This run uses the ASAP7 PDK with modified .lib files. The gates' delay, capacitance and power values were changed, so the results differ from those of the original ASAP7. The other PDK files (.lef, .gds, wire RC) are unchanged.

File: config.mk
export PLATFORM = asap7
export DESIGN_NAME = mem_port_arbiter
export DESIGN_NICKNAME = d
export VERILOG_FILES = /design/src/rtl/mem_port_arbiter_pkg.sv /design/src/rtl/arb_timeout_timer.sv /design/src/rtl/mem_port_arbiter.sv
export SDC_FILE = /design/constraint.sdc
export NUM_CORES = 1
export LEC_CHECK = 0
export ABC_AREA = 1
export BC_NLDM_LIB_FILES = /design/modified/asap7sc7p5t_AO_RVT_FF_nldm_211120.lib /design/modified/asap7sc7p5t_INVBUF_RVT_FF_nldm_220122.lib /design/modified/asap7sc7p5t_OA_RVT_FF_nldm_211120.lib /design/modified/asap7sc7p5t_SIMPLE_RVT_FF_nldm_211120.lib /design/modified/asap7sc7p5t_SEQ_RVT_FF_nldm_220123.lib
export BUFFER_PORTS_ARGS = -buffer_cell BUFx2_ASAP7_75t_R
export CAP_MARGIN = 30
export CORE_MARGIN = 2.5
export CORE_UTILIZATION = 35
export CORNER = BC
export CTS_BUF_LIST = BUFx8_ASAP7_75t_R
export CTS_CLUSTER_DIAMETER = 10
export CTS_CLUSTER_SIZE = 16
export DETAILED_ROUTE_END_ITERATION = 12
export SLEW_MARGIN = 15
export SYNTH_ARGS = -nofsm -noshare
export SYNTH_HDL_FRONTEND = slang
export SYNTH_SLANG_ARGS = --single-unit
export TNS_END_PERCENT = 10
File: constraint.sdc
# times in ps, capacitances in fF
create_clock -name clk -period 290 [get_ports clk]
set_clock_uncertainty 20 [all_clocks]
set_input_delay 0 -clock clk [delete_from_list [all_inputs] [get_ports clk]]
set_output_delay 0 -clock clk [all_outputs]
set_load 5 [all_outputs]
File: src/rtl/mem_port_arbiter_pkg.sv
// Shared types and constants for the IF/MEM single-port RAM arbiter.
package mem_port_arbiter_pkg;

  localparam int unsigned DATA_W  = 32;
  localparam int unsigned ADDR_W  = 32;
  localparam int unsigned TIMER_W = 8;

  typedef enum logic [1:0] {
    IDLE     = 2'd0,
    BUSY_IF  = 2'd1,
    BUSY_MEM = 2'd2
  } arb_state_e;

  localparam logic SRC_IF  = 1'b0;
  localparam logic SRC_MEM = 1'b1;

  localparam logic [DATA_W-1:0] DEFAULT_ERR_DATA = 32'hFFFF_FFFF;

endpackage

File: src/rtl/arb_timeout_timer.sv
// Per-access watchdog: expired is high in the cycle the count reaches TIMEOUT-1.
module arb_timeout_timer
  import mem_port_arbiter_pkg::*;
#(
  parameter int unsigned TIMEOUT = 255
) (
  input  logic clk,
  input  logic rst_n,
  input  logic clear,
  input  logic run,
  output logic expired
);

  localparam logic [TIMER_W-1:0] LAST = TIMER_W'(TIMEOUT - 1);

  logic [TIMER_W-1:0] count;

  // expired is registered by looking one count ahead.
  always_ff @(posedge clk or negedge rst_n) begin
    if (!rst_n) begin
      count   <= '0;
      expired <= 1'b0;
    end else if (clear) begin
      count   <= '0;
      expired <= (LAST == '0);
    end else if (run) begin
      count   <= count + TIMER_W'(1);
      expired <= ((count + TIMER_W'(1)) == LAST);
    end
  end

endmodule

File: src/rtl/mem_port_arbiter.sv
// Serialises CPU instruction-fetch and data accesses onto one variable-latency RAM,
// MEM first, with a watchdog that aborts accesses whose ack never arrives.
module mem_port_arbiter
  import mem_port_arbiter_pkg::*;
#(
  parameter int unsigned       TIMEOUT  = 255,
  parameter logic [DATA_W-1:0] ERR_DATA = DEFAULT_ERR_DATA
) (
  input  logic              clk,
  input  logic              rst_n,
  input  logic              inst_ren,
  input  logic [ADDR_W-1:0] inst_addr,
  output logic [DATA_W-1:0] inst_data,
  output logic              inst_ready,
  input  logic              mem_ren,
  input  logic              mem_wen,
  input  logic [ADDR_W-1:0] mem_addr,
  input  logic [DATA_W-1:0] mem_dout,
  output logic [DATA_W-1:0] mem_din,
  output logic              mem_ready,
  output logic              stall_if,
  output logic              stall_mem,
  output logic              ram_cs,
  output logic              ram_we,
  output logic [ADDR_W-1:0] ram_addr,
  output logic [DATA_W-1:0] ram_din,
  input  logic [DATA_W-1:0] ram_dout,
  input  logic              ram_ack,
  output logic              bus_err,
  output logic              err_src
);

  arb_state_e        state_q, state_d;
  logic              ram_cs_d, ram_we_d, inst_ready_d, mem_ready_d, bus_err_d, err_src_d;
  logic [ADDR_W-1:0] ram_addr_d;
  logic [DATA_W-1:0] ram_din_d, inst_data_d, mem_din_d;
  logic              mem_req_c, if_req_c, grant_c, run_c, expired;
  logic [DATA_W-1:0] resp_data_c;

  // A requester showing its ready pulse has just been served and is masked.
  assign mem_req_c   = (mem_ren | mem_wen) & ~mem_ready;
  assign if_req_c    = inst_ren & ~inst_ready;
  assign stall_if    = inst_ren & ~inst_ready;
  assign stall_mem   = (mem_ren | mem_wen) & ~mem_ready;
  assign run_c       = (state_q != IDLE) & ~ram_ack;
  assign resp_data_c = ram_ack ? ram_dout : ERR_DATA;

  arb_timeout_timer #(.TIMEOUT(TIMEOUT)) u_timer (
    .clk     (clk),
    .rst_n   (rst_n),
    .clear   (grant_c),
    .run     (run_c),
    .expired (expired)
  );

  // Grant, completion and abort decisions.
  always_comb begin
    state_d      = state_q;
    ram_cs_d     = ram_cs;
    ram_we_d     = ram_we;
    ram_addr_d   = ram_addr;
    ram_din_d    = ram_din;
    inst_data_d  = inst_data;
    mem_din_d    = mem_din;
    inst_ready_d = 1'b0;
    mem_ready_d  = 1'b0;
    bus_err_d    = bus_err;
    err_src_d    = err_src;
    grant_c      = 1'b0;
    unique case (state_q)
      IDLE: begin
        if (mem_req_c) begin
          grant_c    = 1'b1;
          state_d    = BUSY_MEM;
          ram_cs_d   = 1'b1;
          ram_we_d   = mem_wen;
          ram_addr_d = mem_addr;
          ram_din_d  = mem_dout;
        end else if (if_req_c) begin
          grant_c    = 1'b1;
          state_d    = BUSY_IF;
          ram_cs_d   = 1'b1;
          ram_we_d   = 1'b0;
          ram_addr_d = inst_addr;
        end
      end
      BUSY_IF, BUSY_MEM: begin
        // An ack in the expiry cycle still counts as a normal completion.
        if (ram_ack || expired) begin
          state_d  = IDLE;
          ram_cs_d = 1'b0;
          ram_we_d = 1'b0;
          if (state_q == BUSY_IF) begin
            inst_ready_d = 1'b1;
            inst_data_d  = resp_data_c;
          end else begin
            mem_ready_d = 1'b1;
            if (!ram_we) mem_din_d = resp_data_c;
          end
          if (!ram_ack) begin
            bus_err_d = 1'b1;
            err_src_d = (state_q == BUSY_MEM) ? SRC_MEM : SRC_IF;
          end
        end
      end
      default: state_d = IDLE;
    endcase
  end

  always_ff @(posedge clk or negedge rst_n) begin
    if (!rst_n) begin
      state_q    <= IDLE;
      ram_cs     <= 1'b0;
      ram_we     <= 1'b0;
      ram_addr   <= '0;
      ram_din    <= '0;
      inst_data  <= '0;
      mem_din    <= '0;
      inst_ready <= 1'b0;
      mem_ready  <= 1'b0;
      bus_err    <= 1'b0;
      err_src    <= SRC_IF;
    end else begin
      state_q    <= state_d;
      ram_cs     <= ram_cs_d;
      ram_we     <= ram_we_d;
      ram_addr   <= ram_addr_d;
      ram_din    <= ram_din_d;
      inst_data  <= inst_data_d;
      mem_din    <= mem_din_d;
      inst_ready <= inst_ready_d;
      mem_ready  <= mem_ready_d;
      bus_err    <= bus_err_d;
      err_src    <= err_src_d;
    end
  end

endmodule

File: asap7_excerpts/config.mk
# Excerpt of asap7/config.mk
# A value set with ?= is a default, which the design's own settings replace.
export DONT_USE_CELLS          = *x1p*_ASAP7* *xp*_ASAP7*
export DONT_USE_CELLS          += SDF* ICG*
export IO_PLACER_H             ?= M4
export IO_PLACER_V             ?= M5
export MIN_ROUTING_LAYER       ?= M2
export MIN_CLK_ROUTING_LAYER   ?= M4
export MAX_ROUTING_LAYER       ?= M7
File: asap7_excerpts/tech.lef
# Excerpt of asap7/lef/asap7_tech_1x_201209.lef
LAYER M2
  TYPE ROUTING ;
  DIRECTION HORIZONTAL ;
  WIDTH 0.018 ;
  PITCH 0.045 0.036 ;
END M2
LAYER M3
  TYPE ROUTING ;
  DIRECTION VERTICAL ;
  PITCH 0.036 ;
  WIDTH 0.018 ;
END M3
LAYER M4
  TYPE ROUTING ;
  DIRECTION HORIZONTAL ;
  PITCH 0.048 ;
  WIDTH 0.024 ;
END M4
LAYER M5
  TYPE ROUTING ;
  DIRECTION VERTICAL ;
  PITCH 0.048 ;
  WIDTH 0.024 ;
END M5
LAYER M6
  TYPE ROUTING ;
  DIRECTION HORIZONTAL ;
  PITCH 0.064 ;
  WIDTH 0.032 ;
END M6
LAYER M7
  TYPE ROUTING ;
  DIRECTION VERTICAL ;
  PITCH 0.064 ;
  WIDTH 0.032 ;
  TYPE ROUTING ;
  DIRECTION VERTICAL ;
END M7
# Excerpt of asap7/lef/asap7sc7p5t_28_R_1x_220121a.lef
SITE asap7sc7p5t
  CLASS CORE ;
  SIZE 0.054 BY 0.270 ;
END asap7sc7p5t
File: asap7_excerpts/setRC.tcl
# Excerpt of asap7/setRC.tcl
# kohm/um and fF/um, for estimates until the routed wires are extracted.
set_layer_rc -layer M2 -resistance 4.62311E-02 -capacitance 1.84542E-01
set_layer_rc -layer M3 -resistance 3.63251E-02 -capacitance 1.53955E-01
set_layer_rc -layer M4 -resistance 2.03083E-02 -capacitance 1.89434E-01
set_layer_rc -layer M5 -resistance 1.93005E-02 -capacitance 1.71593E-01
set_layer_rc -layer M6 -resistance 1.18619E-02 -capacitance 1.76146E-01
set_layer_rc -layer M7 -resistance 1.25311E-02 -capacitance 1.47030E-01
set_wire_rc -signal -resistance 3.23151E-02 -capacitance 1.73323E-01
set_wire_rc -clock -resistance 5.13971E-02 -capacitance 1.44549E-01
File: asap7_excerpts/modified/cells.lib
/* Modified .lib (not the original ASAP7 values) */
/* Excerpt of the modified library that the flow read. It holds, for a selection of cell families,
   the type with the most total area after synthesis (run 1). It also covers part of the worst setup
   path after layout (run 1). Some of that path's arcs have their delay table, with only the index
   points near the path's slews and loads. The other tables are samples, cut to their first index
   points. Units and nominal conditions, the same in each file, are given once. Other cells,
   attributes and tables are omitted. */
/* /design/modified/asap7sc7p5t_AO_RVT_FF_nldm_211120.lib (modified) */
library (asap7sc7p5t_AO_RVT_FF_nldm_211120) {
  delay_model : table_lookup;
  capacitive_load_unit (1,ff);
  leakage_power_unit : "1pW";
  time_unit : "1ps";
  voltage_unit : "1V";
  input_threshold_pct_fall : 50;
  input_threshold_pct_rise : 50;
  nom_voltage : 0.77;
  output_threshold_pct_fall : 50;
  output_threshold_pct_rise : 50;
  slew_lower_threshold_pct_fall : 10;
  slew_lower_threshold_pct_rise : 10;
  slew_upper_threshold_pct_fall : 90;
  slew_upper_threshold_pct_rise : 90;
  lu_table_template (delay_template_7x7_x1) {
    variable_1 : input_net_transition;
    variable_2 : total_output_net_capacitance;
  }
  power_lut_template (power_template_7x7_x1) {
    variable_1 : input_transition_time;
    variable_2 : total_output_net_capacitance;
  }
  cell (AO21x1_ASAP7_75t_R) {
    area : 0.08748;
    leakage_power () {
      value : 99.2383;
    }
    pin (Y) {
      direction : output;
      function : "(A1 * A2) + (B)";
      timing () {
        related_pin : "A1";
        timing_sense : positive_unate;
        timing_type : combinational;
        cell_rise (delay_template_7x7_x1) {
          index_1 ("20, 40, 80");
          index_2 ("0.72, 1.44");
          values ( \
            "10.828, 12.5414", \
            "12.3149, 14.0499", \
            "14.37, 16.1546" \
          );
        }
      }
      internal_power () {
        related_pin : "B";
        when : "(!A1 * !A2)";
        rise_power (power_template_7x7_x1) {
          index_1 ("5, 10, 20");
          index_2 ("0.72, 1.44");
          values ( \
            "0.0896854, 0.0939046", \
            "0.085379, 0.0888509", \
            "0.0828576, 0.0860047" \
          );
        }
      }
    }
    pin (A1) {
      direction : input;
      capacitance : 0.496006;
    }
    pin (A2) {
      direction : input;
      capacitance : 0.507338;
    }
    pin (B) {
      direction : input;
      capacitance : 0.50757;
    }
  }
}
/* /design/modified/asap7sc7p5t_INVBUF_RVT_FF_nldm_220122.lib (modified) */
library (asap7sc7p5t_INVBUF_RVT_FF_nldm_211120) {
  lu_table_template (delay_template_7x7_x1) {
    variable_1 : input_net_transition;
    variable_2 : total_output_net_capacitance;
  }
  cell (BUFx2_ASAP7_75t_R) {
    area : 0.0729;
    leakage_power () {
      value : 133.077;
    }
    pin (Y) {
      direction : output;
      function : "A";
    }
    pin (A) {
      direction : input;
      capacitance : 0.444322;
    }
  }
  cell (BUFx3_ASAP7_75t_R) {
    area : 0.08748;
    pin (Y) {
      direction : output;
      function : "A";
      timing () {
        related_pin : "A";
        timing_sense : positive_unate;
        timing_type : combinational;
        cell_rise (delay_template_7x7_x1) {
          index_1 ("40, 80");
          index_2 ("11.52, 23.04, 46.08");
          values ( \
            "20.2977, 27.3645, 41.4516", \
            "23.6295, 30.7388, 44.8292" \
          );
        }
      }
    }
    pin (A) {
      direction : input;
      capacitance : 0.534005;
    }
  }
  cell (INVx1_ASAP7_75t_R) {
    area : 0.04374;
    leakage_power () {
      value : 44.6842;
    }
    pin (Y) {
      direction : output;
      function : "!A";
      timing () {
        related_pin : "A";
        timing_sense : negative_unate;
        timing_type : combinational;
        cell_rise (delay_template_7x7_x1) {
          index_1 ("10, 20, 40, 80, 160");
          index_2 ("0.72, 1.44, 2.88, 5.76, 11.52");
          values ( \
            "4.62915, 6.14069, 8.81174, 14.1315, 24.6886", \
            "6.08044, 8.08822, 11.252, 16.5745, 27.0982", \
            "8.10782, 10.7703, 15.0085, 21.426, 32.1165", \
            "10.8975, 14.5531, 20.2027, 28.8423, 41.7854", \
            "14.961, 19.8137, 27.3411, 39.1297, 56.4178" \
          );
        }
      }
    }
    pin (A) {
      direction : input;
      capacitance : 0.587996;
    }
  }
}
/* /design/modified/asap7sc7p5t_OA_RVT_FF_nldm_211120.lib (modified) */
library (asap7sc7p5t_OA_RVT_FF_nldm_211120) {
  lu_table_template (delay_template_7x7_x1) {
    variable_1 : input_net_transition;
    variable_2 : total_output_net_capacitance;
  }
  cell (OAI21x1_ASAP7_75t_R) {
    area : 0.11664;
    leakage_power () {
      value : 97.9848;
    }
    pin (Y) {
      direction : output;
      function : "(!A1 * !A2) + (!B)";
      timing () {
        related_pin : "A1";
        timing_sense : negative_unate;
        timing_type : combinational;
        cell_rise (delay_template_7x7_x1) {
          index_1 ("5, 10");
          index_2 ("0.72, 1.44");
          values ( \
            "7.47162, 9.34924", \
            "8.94693, 10.7951" \
          );
        }
      }
    }
    pin (A1) {
      direction : input;
      capacitance : 1.11529;
    }
    pin (A2) {
      direction : input;
      capacitance : 0.971028;
    }
    pin (B) {
      direction : input;
      capacitance : 1.241;
    }
  }
}
/* /design/modified/asap7sc7p5t_SIMPLE_RVT_FF_nldm_211120.lib (modified) */
library (asap7sc7p5t_SIMPLE_RVT_FF_nldm_250407) {
  lu_table_template (delay_template_7x7) {
    variable_1 : input_net_transition;
    variable_2 : total_output_net_capacitance;
  }
  power_lut_template (power_template_7x7) {
    variable_1 : input_transition_time;
    variable_2 : total_output_net_capacitance;
  }
  cell (AND2x2_ASAP7_75t_R) {
    area : 0.08748;
    cell_leakage_power : 84.9922;
    leakage_power () {
      value : 84.9922;
    }
    pin (Y) {
      direction : output;
      function : "(A * B)";
      timing () {
        related_pin : "A";
        timing_sense : positive_unate;
        timing_type : combinational;
        cell_rise (delay_template_7x7) {
          index_1 ("5, 10");
          index_2 ("1.44, 2.88, 5.76");
          values ( \
            "11.7278, 13.736, 17.2001", \
            "12.5106, 14.5169, 17.9764" \
          );
        }
      }
      internal_power () {
        related_pin : "B";
        rise_power (power_template_7x7) {
          index_1 ("5, 10, 20");
          index_2 ("1.44, 2.88");
          values ( \
            "0.502402, 0.519179", \
            "0.494806, 0.50947", \
            "0.485245, 0.494316" \
          );
        }
      }
    }
    pin (A) {
      direction : input;
      capacitance : 0.452422;
    }
    pin (B) {
      direction : input;
      capacitance : 0.461609;
    }
  }
  cell (NAND2x1_ASAP7_75t_R) {
    area : 0.08748;
    cell_leakage_power : 75.2135;
    leakage_power () {
      value : 75.2135;
    }
    pin (Y) {
      direction : output;
      function : "(!A) + (!B)";
      timing () {
        related_pin : "B";
        timing_sense : negative_unate;
        timing_type : combinational;
        cell_fall (delay_template_7x7) {
          index_1 ("5, 10, 20, 40");
          index_2 ("0.72, 1.44, 2.88, 5.76");
          values ( \
            "3.70812, 4.82504, 6.98376, 11.2427", \
            "4.53666, 5.8742, 8.07847, 12.3479", \
            "5.49432, 7.26983, 10.0914, 14.582", \
            "6.58011, 8.96287, 12.6951, 18.5191" \
          );
        }
      }
    }
    pin (A) {
      direction : input;
      capacitance : 0.820025;
    }
    pin (B) {
      direction : input;
      capacitance : 0.821218;
    }
  }
  cell (NOR2x1_ASAP7_75t_R) {
    area : 0.08748;
    cell_leakage_power : 56.4237;
    leakage_power () {
      value : 56.4237;
    }
    pin (Y) {
      direction : output;
      function : "(!A * !B)";
      timing () {
        related_pin : "A";
        timing_sense : negative_unate;
        timing_type : combinational;
        cell_rise (delay_template_7x7) {
          index_1 ("5, 10");
          index_2 ("0.72, 1.44");
          values ( \
            "7.82545, 10.0042", \
            "9.23107, 11.4793" \
          );
        }
      }
    }
    pin (A) {
      direction : input;
      capacitance : 1.11123;
    }
    pin (B) {
      direction : input;
      capacitance : 1.12627;
    }
  }
  cell (OR2x2_ASAP7_75t_R) {
    area : 0.08748;
    cell_leakage_power : 177.286;
    leakage_power () {
      value : 177.286;
    }
    pin (Y) {
      direction : output;
      function : "(A) + (B)";
      timing () {
        related_pin : "A";
        timing_sense : positive_unate;
        timing_type : combinational;
        cell_rise (delay_template_7x7) {
          index_1 ("5, 10");
          index_2 ("1.44, 2.88");
          values ( \
            "15.1407, 17.6373", \
            "16.7951, 19.2852" \
          );
        }
      }
    }
    pin (A) {
      direction : input;
      capacitance : 0.396142;
    }
    pin (B) {
      direction : input;
      capacitance : 0.394709;
    }
  }
  cell (TIEHIx1_ASAP7_75t_R) {
    area : 0.04374;
    cell_leakage_power : 1.36646;
    leakage_power () {
      value : 1.36646;
    }
    pin (H) {
      direction : output;
      function : "1";
    }
  }
  cell (XOR2x1_ASAP7_75t_R) {
    area : 0.17496;
    cell_leakage_power : 284.108;
    leakage_power () {
      value : 284.108;
    }
    pin (Y) {
      direction : output;
      function : "(A * !B) + (!A * B)";
      timing () {
        related_pin : "A";
        timing_sense : non_unate;
        timing_type : combinational;
        cell_rise (delay_template_7x7) {
          index_1 ("5, 10");
          index_2 ("0.72, 1.44");
          values ( \
            "7.43899, 9.24447", \
            "8.47516, 10.2889" \
          );
        }
      }
    }
    pin (A) {
      direction : input;
      capacitance : 1.17331;
    }
    pin (B) {
      direction : input;
      capacitance : 1.17087;
    }
  }
}
/* /design/modified/asap7sc7p5t_SEQ_RVT_FF_nldm_220123.lib (modified) */
library (asap7sc7p5t_SEQ_RVT_FF_nldm_220123) {
  lu_table_template (delay_template_7x7) {
    variable_1 : input_net_transition;
    variable_2 : total_output_net_capacitance;
  }
  power_lut_template (passive_power_template_7x1) {
    variable_1 : input_transition_time;
  }
  cell (DFFASRHQNx1_ASAP7_75t_R) {
    area : 0.37908;
    leakage_power () {
      value : 242.152;
    }
    pin (QN) {
      direction : output;
      function : "IQN";
      timing () {
        related_pin : "CLK";
        timing_sense : non_unate;
        timing_type : rising_edge;
        cell_fall (delay_template_7x7) {
          index_1 ("5, 10, 20");
          index_2 ("2.88, 5.76, 11.52");
          values ( \
            "60.316, 72.743, 92.7842", \
            "62.2999, 74.7231, 94.7635", \
            "65.9178, 78.3417, 98.3786" \
          );
        }
      }
    }
    pin (CLK) {
      direction : input;
      capacitance : 0.342143;
      internal_power () {
        when : "(!D * !RESETN * !SETN * !QN)";
        rise_power (passive_power_template_7x1) {
          index_1 ("5, 10");
          values ( \
            "0.2007, 0.197796" \
          );
        }
      }
    }
    pin (D) {
      direction : input;
      capacitance : 0.423932;
    }
    pin (RESETN) {
      direction : input;
      capacitance : 0.545978;
    }
    pin (SETN) {
      direction : input;
      capacitance : 0.791833;
    }
    ff (IQN,IQNN) {
      clear : "!SETN";
      clocked_on : "CLK";
      next_state : "!D";
      preset : "!RESETN";
    }
  }
}
(results with the modified .lib)
## Cells and area after synthesis (run 1), for the excerpt's cell types

Instances and area:

| library cell | number | total area (um^2) |
|---|---|---|
| DFFASRHQNx1 | 145 | 54.967 |
| AO21x1 | 141 | 12.335 |
| AND2x2 | 96 | 8.398 |
| INVx1 | 161 | 7.042 |
| NAND2x1 | 32 | 2.799 |
| NOR2x1 | 30 | 2.624 |
| OR2x2 | 30 | 2.624 |
| BUFx2 | 29 | 2.114 |
| OAI21x1 | 9 | 1.050 |
| BUFx3 | 5 | 0.437 |
| XOR2x1 | 1 | 0.175 |
| TIEHIx1 | 1 | 0.044 |
| other types (16) | 85 | 9.317 |
| total | 765 | 103.926 |

## Slew, load and delay along the final worst setup path (run 1)

Extracted parasitics: loads include the wires, and delays are computed at the effective capacitance, not at the whole load.

- Kind: register to register
- Launch clock arrival: 29.3 ps

Arc by arc:

| library cell | arc | edge in and out | input wire delay (ps) | slew at the input (ps) | load capacitance (fF) | arc delay (ps) |
|---|---|---|---|---|---|---|
| DFFASRHQNx1 | CLK to QN | rise to fall | 0.0 | 7.0 | 3.73 | 64.6 |
| INVx1 | A to Y | fall to rise | 0.4 | 41.4 | 0.86 | 8.7 |
| NAND2x1 | B to Y | rise to fall | 0.1 | 10.3 | 1.63 | 6.2 |
| INVx1 | A to Y | fall to rise | 0.2 | 10.2 | 1.41 | 6.1 |
| NAND2x1 | B to Y | rise to fall | 0.1 | 7.9 | 0.55 | 3.9 |
| BUFx3 | A to Y | fall to fall | 0.0 | 6.2 | 20.79 | 13.3 |
| INVx1 | A to Y | fall to rise | 10.8 | 43.2 | 9.72 | 29.0 |
| BUFx3 | A to Y | rise to rise | 0.6 | 46.5 | 13.28 | 20.5 |
| AO21x1 | A1 to Y | rise to rise | 4.1 | 25.4 | 0.81 | 11.4 |
| BUFx2 | A to Y | rise to rise | 0.1 | 6.3 | 0.57 | 8.2 |

- Data arrival time: 217.4 ps
- Required time: 282.6 ps
- Setup slack: 65.2 ps

(results with the modified .lib)
==> impl_metrics.json, run 1 <==
{
  "status": "finished with violations",
  "failed_checks": "negative hold slack",
  "detailroute.via_count": 10920,
  "finalHoldWorstSlack_ps": -12.51,
  "timing_worst_setup_path_type": "flop to flop",
  "cp.required_ps": 283,
  "grt_max_degree": 57,
  "leakagePower_nw": 122.7,
  "drv.max_cap_violation_count": 0,
  "drive_above_1_share_pct": 59.42,
  "route.detailed.drc": 0,
  "timing.critical_path.to_type": "flop",
  "cell_chain_critical_path": "INVx1 -> NAND2x1 -> INVx1 -> NAND2x1 -> BUFx3 -> INVx1 -> BUFx3 -> AO21x1 -> BUFx2",
  "crit_path_start_kind": "flop",
  "detailed_place.area_sq_um": 130.8,
  "first_drt_pass_iteration_count": 4,
  "timing.critical_path.from": "state_q[0]",
  "hpwlAfterDp_microns": 2297,
  "routabilityCongestion": 0.5499,
  "cts-root-buf": "BUFx8",
  "synth_area_per_cell_sq_um": 0.1359,
  "critical_path.max_fanout": 31,
  "avgViaCountPerCell": 5.782,
  "netSwitchingFraction_pct": 47.11,
  "final-setup-viol-count": 0,
  "area_growth_syn_to_layout_pct": 70.55,
  "worstPathBufferInverterCount": 6,
  "cp_common_cell": "INVx1",
  "yosys_register_bits": 145,
  "tritoncts.num_buffers": 17,
  "slew_violations": 0,
  "clock_tree.buffer_depth": 2,
  "timing.critical_path.slowest_stage_cell": "DFFASRHQNx1",
  "h_tree_levels": 4,
  "track_usage_pct": 7.720,
  "cpPeakStageDelay_ps": 65,
  "antenna_violating_nets_post_route": 0,
  "core_region_area_sq_um": 292.1,
  "cts_tree": "built",
  "antennaDiodeCount": 0,
  "finalWorstSetupSlack_ps": 65.15,
  "grt_overflow_total": 0,
  "die_area_sq_um": 494.2,
  "power-per-cell-area_mw_per_mm2": 22100,
  "grt_first_pass_wirelength_microns": 4838,
  "holdCritPathClass": "primary input to flop",
  "avgRoutedWirePerCell_microns": 2.014,
  "r2r.worst_path.cells": 9,
  "synthesized_area_sq_um": 103.9,
  "finalWorstPathRequiredPeriod_ps": 224.8,
  "multi_input_area_sq_um": 37.78,
  "cts.reportedPaths.clkPinSlew_ps": 8,
  "report.power.total_w": 0.003917,
  "rr_startpoint": "state_q[0]",
  "synth-warning-count": 1,
  "die_y_microns": 22.23,
  "synth-seq-area-share_pct": 52.89,
  "dr.first_iter.drc_count": 180,
  "power_frac_clock_pct": 11.4,
  "first_global_vias": 8491,
  "min_period_over_period_pct": 77.53,
  "power_frac_seq_pct": 22.9,
  "setup.worst_path.end": "inst_data[8]",
  "mostFrequentLayoutCell": "BUFx2",
  "timing.max_slew.rel_slack_pct": 66.73,
  "tightestPinTransition_ps": 106.4,
  "nets": 1884,
  "switchingPower_w": 0.001845,
  "tritoncts_num_sinks": 145,
  "r2r_end": "inst_data[8]",
  "final_hold_viol_count": 33,
  "final_area_sq_um": 177.2,
  "max_freq_ghz": 4.447,
  "post-place-ws_ps": 75.57,
  "io_pins": 270,
  "worst_ep_arrival_ps": 217,
  "area_occupied_by_registers_sq_um": 54.97,
  "grt_setup_unrepaired": "false",
  "postSynthCellCount": 765,
  "cp_top_family": "buffers and inverters",
  "port-buffer-count": 269,
  "timing.setup.tns_ps": 0,
  "layout_common_cells": "BUFx2 (850), INVx1 (163), DFFASRHQNx1 (145), TIEHIx1 (145), AO21x1 (141)",
  "cellInternalPower_w": 0.002072,
  "site_row_count": 63,
  "synth.lib_cells_used.distinct": 28,
  "r2r_slack_ps": 65,
  "postCtsResizedCells": 0,
  "count_of_filler_cells_inserted_in_the_layout": 1382,
  "initial_utilization_pct": 35.58,
  "worst_skew_pair.late_latency_ps": 30,
  "worst-path-stages": 9,
  "routed_wl_microns": 3803,
  "combinationalPowerShare_pct": 65.7,
  "max-vdd-ir-drop_uv": 7709,
  "fp.dieW_microns": 22.23
}
## metal layers
metal / up-vias / share of wire, % / wire length (microns) / track usage [%]
M3: 934 / 44 / 1690 / 13.34
M6: 0 / 0 / 0 / 0
M7: - / 0 / 0 / 0
M1: 4151 / - / - / -
M4: 134 / 18 / 687 / 6.401
M5: 2 / 3.5 / 133 / 2.117
M2: 5696 / 34 / 1291 / 16.45
## final cells by class
class / instances / share of cell area, %
flip-flops and latches: 145 / 31.01
tie cells: 145 / 3.578
clock buffers: 18 / 1.777
well taps: 126 / 2.073
inverters: 164 / 4.072
repair buffers: 863 / 35.67
multi-input cells: 414 / 21.31
clock inverters: 13 / 0.5100
## flip-flops by register name, summed over array words and instances (netlist names)
signal	cells
bus_err	1
err_src	1
inst_data	32
inst_ready	1
mem_din	32
mem_ready	1
ram_addr	32
ram_cs	1
ram_din	32
ram_we	1
state_q	2
u_timer.count	8
u_timer.expired	1
## cells in the mapped netlist
cell,number,area (sq um)
AND2x2,96,8.398
AND2x4,1,0.1458
AND3x1,34,2.974
AO21x1,141,12.33
AO21x2,20,2.041
AO22x1,1,0.1312
AO32x1,1,0.1166
AOI211x1,1,0.1750
AOI21x1,5,0.5832
BUFx12f,3,0.7873
BUFx2,29,2.114
BUFx3,5,0.4374
BUFx6f,4,0.5832
DFFASRHQNx1,145,54.97
INVx1,161,7.042
INVx2,3,0.1750
NAND2x1,32,2.799
NAND2x2,1,0.1458
NAND3x1,4,0.6415
NOR2x1,30,2.624
OA21x2,3,0.3062
OAI21x1,9,1.050
OAI22x1,1,0.1458
OR2x2,30,2.624
OR4x1,2,0.2041
TIEHIx1,1,0.04374
XOR2x1,1,0.1750
XOR2x2,1,0.1604
## tightest hold or removal path: stages
cell    delay [ps]
BUFx2            7
AND2x2          10
AO21x1           9
BUFx2            8
AO21x2          11
BUFx2            8
## metrics by stage
step	cells	utilization, %
detailed placement	1276	44.79
global placement	1276	44.79
floorplan	909	-
finish	1888	60.68
global route	1888	60.68
CTS	1572	52.80
## power by group through the flow
stage                     Clock, W  Combinational (W)  Sequential [W]
after floorplan                  0            0.00162        0.000880
after global placement           0            0.00208        0.000896
after detailed placement         0            0.00209        0.000896
after CTS                 0.000458            0.00236        0.000892
after global routing      0.000479            0.00270        0.000912
final                     0.000448            0.00257        0.000896
## logic make-up after synthesis
logic type	Yosys count	synth area share (%)
other	1	0.04209
DFF	145	52.89
and+or+nand+nor	230	19.78
AOI/OAI and AO/OA	182	16.25
xor gates and xnor gates	2	0.3227
buffers and inverters	205	10.72
## worst min path at each step
stage,endpoint,start,cells past startpoint,slack [ps]
3_5_place_dp,inst_data[7],rst_n,1,-13
3_3_place_gp,inst_data[7],rst_n,1,-13
6_report,ram_addr[6],inst_addr[6],6,-13
4_1_cts,ram_addr[15],mem_addr[15],3,-37
2_1_floorplan,bus_err,rst_n,0,-42
5_1_grt,ram_addr[6],inst_addr[6],6,-14
## timing repair
| action | in CTS | in global routing |
|---|---|---|
| setup buffers | 0 | 0 |
| hold buffers | 265 | 316 |
| hold endpoints to repair | 288 | 140 |
Note: power is estimated with default switching activity, not from simulation.
==> run 2, diff against run 1 <==
==> constraint.sdc (replaced) <==
# times in ps, capacitances in fF
create_clock -name clk -period 200 [get_ports clk]
set_clock_uncertainty 20 [all_clocks]
set_input_delay 0 -clock clk [delete_from_list [all_inputs] [get_ports clk]]
set_output_delay 0 -clock clk [all_outputs]
set_load 5 [all_outputs]
(results with the modified .lib)
==> impl_metrics.json, run 2 (synthesis gave the netlist of run 1 again) <==
{
  "status": "finished with violations",
  "failed_checks": "negative hold slack",
  "switchingPower_w": 0.002646,
  "antenna_violating_nets_post_route": 0,
  "cts_tree": "built",
  "holdCritPathClass": "primary input to flop",
  "worst_skew_pair.late_latency_ps": 30,
  "area_growth_syn_to_layout_pct": 72.49,
  "timing.critical_path.from": "mem_ready",
  "track_usage_pct": 7.681,
  "count_of_filler_cells_inserted_in_the_layout": 1400,
  "timing_worst_setup_path_type": "flop to flop",
  "min_period_over_period_pct": 97.40,
  "tritoncts.num_buffers": 17,
  "rr_startpoint": "mem_ready",
  "drive_above_1_share_pct": 59.98,
  "worstHoldEndpoint": "ram_addr[26]",
  "finalHoldWorstSlack_ps": -22.30,
  "slew_violations": 0,
  "initial_utilization_pct": 35.58,
  "r2r.worst_path.cells": 7,
  "leakagePower_nw": 125.7,
  "clock_tree.buffer_depth": 2,
  "power_frac_clock_pct": 11.6,
  "finalWorstPathRequiredPeriod_ps": 194.8,
  "area_occupied_by_registers_sq_um": 54.97,
  "detailroute.via_count": 10960,
  "nets": 1906,
  "mostFrequentLayoutCell": "BUFx2",
  "port-buffer-count": 269,
  "finalWorstSetupSlack_ps": 5.207,
  "timing.hold.worst.start": "mem_addr[26]",
  "h_tree_levels": 4,
  "postCtsResizedCells": 0,
  "tritoncts_num_sinks": 145,
  "r2r_slack_ps": 5,
  "dr.first_iter.drc_count": 234,
  "antennaDiodeCount": 0,
  "grt_max_degree": 49,
  "fp.dieW_microns": 22.23,
  "post-place-ws_ps": 14.59,
  "avgRoutedWirePerCell_microns": 1.966,
  "report.power.total_w": 0.005570,
  "cp.required_ps": 192,
  "critical_path.max_fanout": 24,
  "routabilityCongestion": 0.5487,
  "avgViaCountPerCell": 5.739,
  "tightestPinTransition_ps": 70.11,
  "final_hold_viol_count": 31,
  "max-vdd-ir-drop_uv": 11110,
  "power_frac_seq_pct": 23.3,
  "combinationalPowerShare_pct": 65.1,
  "cts-root-buf": "BUFx8",
  "cellInternalPower_w": 0.002924,
  "hold_path_depth": 5,
  "grt_first_pass_wirelength_microns": 4841,
  "hpwlAfterDp_microns": 2343,
  "layout_common_cells": "BUFx2 (857), INVx1 (162), DFFASRHQNx1 (145), TIEHIx1 (145), AO21x1 (141)",
  "crit_path_start_kind": "flop",
  "io_pins": 270,
  "timing.max_slew.rel_slack_pct": 78.09,
  "die_y_microns": 22.23,
  "grt_overflow_total": 0,
  "timing.critical_path.to_type": "flop",
  "first_global_vias": 8616,
  "r2r_end": "ram_addr[25]",
  "route.detailed.drc": 0,
  "drv.max_cap_violation_count": 0,
  "worst_ep_arrival_ps": 187,
  "power-per-cell-area_mw_per_mm2": 31070,
  "netSwitchingFraction_pct": 47.51,
  "core_region_area_sq_um": 292.1,
  "first_drt_pass_iteration_count": 4,
  "final-setup-viol-count": 0,
  "max_freq_ghz": 5.134,
  "multi_input_area_sq_um": 37.78,
  "routed_wl_microns": 3756,
  "cts.reportedPaths.clkPinSlew_ps": 9,
  "site_row_count": 63,
  "die_area_sq_um": 494.2
}
[run 2: cell count changes in the layout (fill, tap and decap cells not counted)]
cell,previous run,this run
BUFx3,11,21
BUFx2,850,857
BUFx6f,2,7
INVx2,5,8
INVx3,6,4
BUFx8,18,17
INVx1,163,162
INVx4,3,4
[run 2: per-stage QoR]
step / util (%) / setup TNS, ps / cell area, sq um / instances / hold slack (ps)
global route: 61.37 / -0.6851 / 179.3 / 1910 / -23.85
finish: 61.37 / 0 / 179.3 / 1910 / -22.30
global placement: 45.28 / 0 / 132.3 / 1289 / -25.76
detailed placement: 45.28 / 0 / 132.3 / 1289 / -25.40
CTS: 53.30 / 0 / 155.7 / 1587 / -33.55
floorplan: - / 0 / 110.2 / 909 / -41.81
[run 2: per-layer routing]
metal | track usage, % | vias to the layer above | wire (microns)
M7 | 0 | - | 0
M1 | - | 4195 | -
M2 | 16.17 | 5716 | 1300
M5 | 2.435 | 0 | 122
M4 | 6.516 | 122 | 673
M6 | 0 | 0 | 0
M3 | 13.10 | 929 | 1661
[run 2: final cells by class]
| class | instances | area share (%) |
|---|---|---|
| Timing Repair Buffer | 885 | 36.45 |
| Sequential cell | 145 | 30.66 |
| Multi-Input combinational cell | 414 | 21.07 |
| Inverter | 164 | 4.026 |
| Tie cell | 145 | 3.538 |
| Tap cell | 126 | 2.050 |
| Clock buffer | 17 | 1.659 |
| Clock inverter | 14 | 0.5449 |
[run 2: repair_timing]
| action | CTS | global route |
|---|---|---|
| setup buffers | 0 | 2 |
| endpoints found under the hold margin | 290 | 129 |
| hold buffers | 267 | 321 |
| setup endpoints to repair | 0 | 34 |
[run 2: power by group through the flow]
stage / clock [W] / combinational (W) / sequential [W]
3_3_place_gp: 0 / 0.00305 / 0.00130
4_1_cts: 0.000659 / 0.00338 / 0.00130
6_report: 0.000645 / 0.00363 / 0.00130
3_5_place_dp: 0 / 0.00306 / 0.00130
2_1_floorplan: 0 / 0.00234 / 0.00128
5_1_grt: 0.000689 / 0.00379 / 0.00132
[run 2: worst max-delay path, stage by stage, from the launching register on]
cell and delay [ps]:
DFFASRHQNx1 61, OAI21x1 19, INVx2 11, BUFx3 17, AO21x1 13, BUFx2 8
AO21x2 10, BUFx2 8
[run 2: worst max-delay path by stage]
stage	endpoint	slack, ps	depth (start not counted)
2_1_floorplan	ram_addr[12]	27	7
3_3_place_gp	ram_din[9]	16	6
3_5_place_dp	mem_din[25]	15	6
4_1_cts	mem_din[0]	1	9
5_1_grt	ram_addr[25]	-0.6	7
6_report	ram_addr[25]	5	7
==> run 3, diff against run 2 <==
--- a/config.mk
+++ b/config.mk
@@ -5,7 +5,6 @@
 export SDC_FILE = /design/constraint.sdc
 export NUM_CORES = 1
 export LEC_CHECK = 0
-export ABC_AREA = 1
 export BC_NLDM_LIB_FILES = /design/modified/asap7sc7p5t_AO_RVT_FF_nldm_211120.lib /design/modified/asap7sc7p5t_INVBUF_RVT_FF_nldm_220122.lib /design/modified/asap7sc7p5t_OA_RVT_FF_nldm_211120.lib /design/modified/asap7sc7p5t_SIMPLE_RVT_FF_nldm_211120.lib /design/modified/asap7sc7p5t_SEQ_RVT_FF_nldm_220123.lib
 export BUFFER_PORTS_ARGS = -buffer_cell BUFx2_ASAP7_75t_R
 export CAP_MARGIN = 30
(results with the modified .lib)
==> impl_metrics.json, run 3 <==
{
  "leakagePower_nw": 121.1,
  "antenna_violating_nets_post_route": 0,
  "nets": 1813,
  "synth-seq-area-share_pct": 54.69,
  "cp_top_family": "flip-flops",
  "worst_skew_pair.late_latency_ps": 30,
  "postSynthCellCount": 708,
  "failed_checks": "negative hold slack",
  "postCtsResizedCells": 0,
  "switchingPower_w": 0.002674,
  "detailed_place.area_sq_um": 129.5,
  "synth_top_cells_by_count": "INVx1 (173), DFFASRHQNx1 (145), AND2x2 (69)",
  "cellInternalPower_w": 0.002825,
  "grt_setup_unrepaired": "false",
  "first_global_vias": 8243,
  "h_tree_levels": 4,
  "number_of_hold_repair_buffers_added_at_the_cts_stage": 254,
  "yosys_register_bits": 145,
  "synth_area_per_cell_sq_um": 0.1419,
  "cpPeakStageDelay_ps": 58,
  "combinationalPowerShare_pct": 63.0,
  "timing.critical_path.to_type": "flop",
  "port-buffer-count": 269,
  "clock_tree.buffer_depth": 2,
  "drive_above_1_share_pct": 60.91,
  "io_pins": 270,
  "ys.flop_type": "DFFASRHQNx1",
  "initial_utilization_pct": 35.52,
  "cp.required_ps": 193,
  "antennaDiodeCount": 0,
  "max-vdd-ir-drop_uv": 10840,
  "final_area_sq_um": 174.1,
  "timing.critical_path.slowest_stage_cell": "DFFASRHQNx1",
  "multi_input_area_sq_um": 34.37,
  "routabilityCongestion": 0.5397,
  "cts_tree": "built",
  "dpl.cell_count": 1227,
  "avgViaCountPerCell": 5.820,
  "max_freq_ghz": 5.223,
  "synthesized_area_sq_um": 100.5,
  "tritoncts_num_sinks": 145,
  "core_region_area_sq_um": 282.9,
  "die_area_sq_um": 481.6,
  "area_occupied_by_registers_sq_um": 54.97,
  "grt_max_degree": 102,
  "routed_wl_microns": 3657,
  "fp.dieW_microns": 21.95,
  "route.detailed.drc": 0,
  "finalWorstPathRequiredPeriod_ps": 191.5,
  "synth_top_cells_by_area": "DFFASRHQNx1 (55%), INVx1 (7.5%), AND2x2 (6.0%), OA22x2 (4.6%), OA21x2 (3.8%)",
  "mostFrequentLayoutCell": "BUFx2",
  "site_row_count": 62,
  "async_reset_ff_share_pct": 100.0,
  "min_period_over_period_pct": 95.73,
  "drv.max_cap_violation_count": 0,
  "power_frac_clock_pct": 12.0,
  "timing.max_slew.rel_slack_pct": 56.01,
  "tightestPinTransition_ps": 140.8,
  "power_frac_seq_pct": 25.0,
  "avgRoutedWirePerCell_microns": 2.015,
  "power-per-cell-area_mw_per_mm2": 31580,
  "cts.reportedPaths.clkPinSlew_ps": 9,
  "final_hold_viol_count": 33,
  "cts-root-buf": "BUFx8",
  "first_drt_pass_iteration_count": 4,
  "timing.setup.tns_ps": 0,
  "post-synth-top-area-cell": "DFFASRHQNx1",
  "final-setup-viol-count": 0,
  "crit_path_start_kind": "flop",
  "status": "finished with violations",
  "synth-warning-count": 1,
  "worstPathBufferInverterCount": 3,
  "synth_top_area_share_pct": 54.69,
  "cell_chain_critical_path": "INVx1 -> NOR2x1 -> OA21x2 -> BUFx3 -> OA22x2 -> BUFx2",
  "grt_overflow_total": 0,
  "dr.first_iter.drc_count": 179,
  "finalCoreUtilization_pct": 61.55,
  "worst_ep_arrival_ps": 184,
  "layout_common_cells": "BUFx2 (826), INVx1 (173), DFFASRHQNx1 (145), TIEHIx1 (145), AND2x2 (69)",
  "count_of_filler_cells_inserted_in_the_layout": 1358,
  "grt_first_pass_wirelength_microns": 4727,
  "finalHoldWorstSlack_ps": -16.41,
  "final-instance-count-excl-fill": 1815,
  "postcts_setup_bufs": 0,
  "track_usage_pct": 7.764,
  "slew_violations": 0,
  "netSwitchingFraction_pct": 48.62,
  "synth.lib_cells_used.distinct": 26,
  "die_y_microns": 21.95,
  "hpwlAfterDp_microns": 2228,
  "critical_path.max_fanout": 23,
  "yosysMostFrequentCell": "INVx1",
  "area_growth_syn_to_layout_pct": 73.28,
  "tritoncts.num_buffers": 17,
  "timing_worst_setup_path_type": "flop to flop",
  "detailroute.via_count": 10560,
  "holdCritPathClass": "primary input to flop"
}
## run 3: stage by stage
stage,hold WS [ps],setup WS [ps],power (W)
3_5_place_dp,-18.48,18.25,0.004335
5_1_grt,-18.43,3.813,0.005746
4_1_cts,-35.13,10.52,0.005260
6_report,-16.41,8.530,0.005500
2_1_floorplan,-41.81,5.610,0.003548
3_3_place_gp,-18.41,19.35,0.004321
## run 3: power groups by stage
stage                     clock (W)  combinational (W)  sequential, W
after floorplan                   0            0.00220        0.00135
after global placement            0            0.00295        0.00137
after detailed placement          0            0.00296        0.00137
after CTS                  0.000677            0.00322        0.00136
after global routing       0.000705            0.00364        0.00140
final                      0.000661            0.00346        0.00137
## run 3: cells by family after synthesis
logic type | share of synthesized area (%)
and+or+nand+nor | 16.76
buffers and inverters | 11.07
AOI/OAI and AO/OA | 17.10
other | 0.04352
xor gates and xnor gates | 0.3337
DFF | 54.69
## run 3: worst min-delay path: stages
cell    delay, ps
BUFx2           7
AND2x2         10
OR3x1          20
OA21x2         11
## run 3: path summary, 6_finish.rpt
check,start,end,slack (ps),depth (start not counted)
min in group asynchronous,rst_n,inst_data[14],2,9
worst max-delay path,state_q[1],inst_data[20],9,6
worst max register to register,state_q[1],inst_data[20],9,6
max in group asynchronous,rst_n,ram_addr[10],113,9
worst min register to register,mem_din[7],mem_din[7],24,1
worst min-delay path,mem_addr[14],ram_addr[14],-16,4
## run 3: cell type report
| cell class | instances | area share (%) |
|---|---|---|
| repair buffers | 855 | 36.27 |
| tie cells | 145 | 3.642 |
| flip-flops and latches | 145 | 31.56 |
| clock buffers | 17 | 1.708 |
| inverters | 174 | 4.379 |
| multi-input cells | 341 | 19.73 |
| well taps | 124 | 2.076 |
| clock inverters | 14 | 0.6279 |
## run 3: per-layer routing
metal	up-vias	global-route usage, %	routed length [microns]
M5	2	2.857	209
M2	5619	16.59	1277
M6	0	0.1389	6
M7	-	0	0
M4	164	5.474	525
M1	4019	-	-
M3	760	13.51	1640
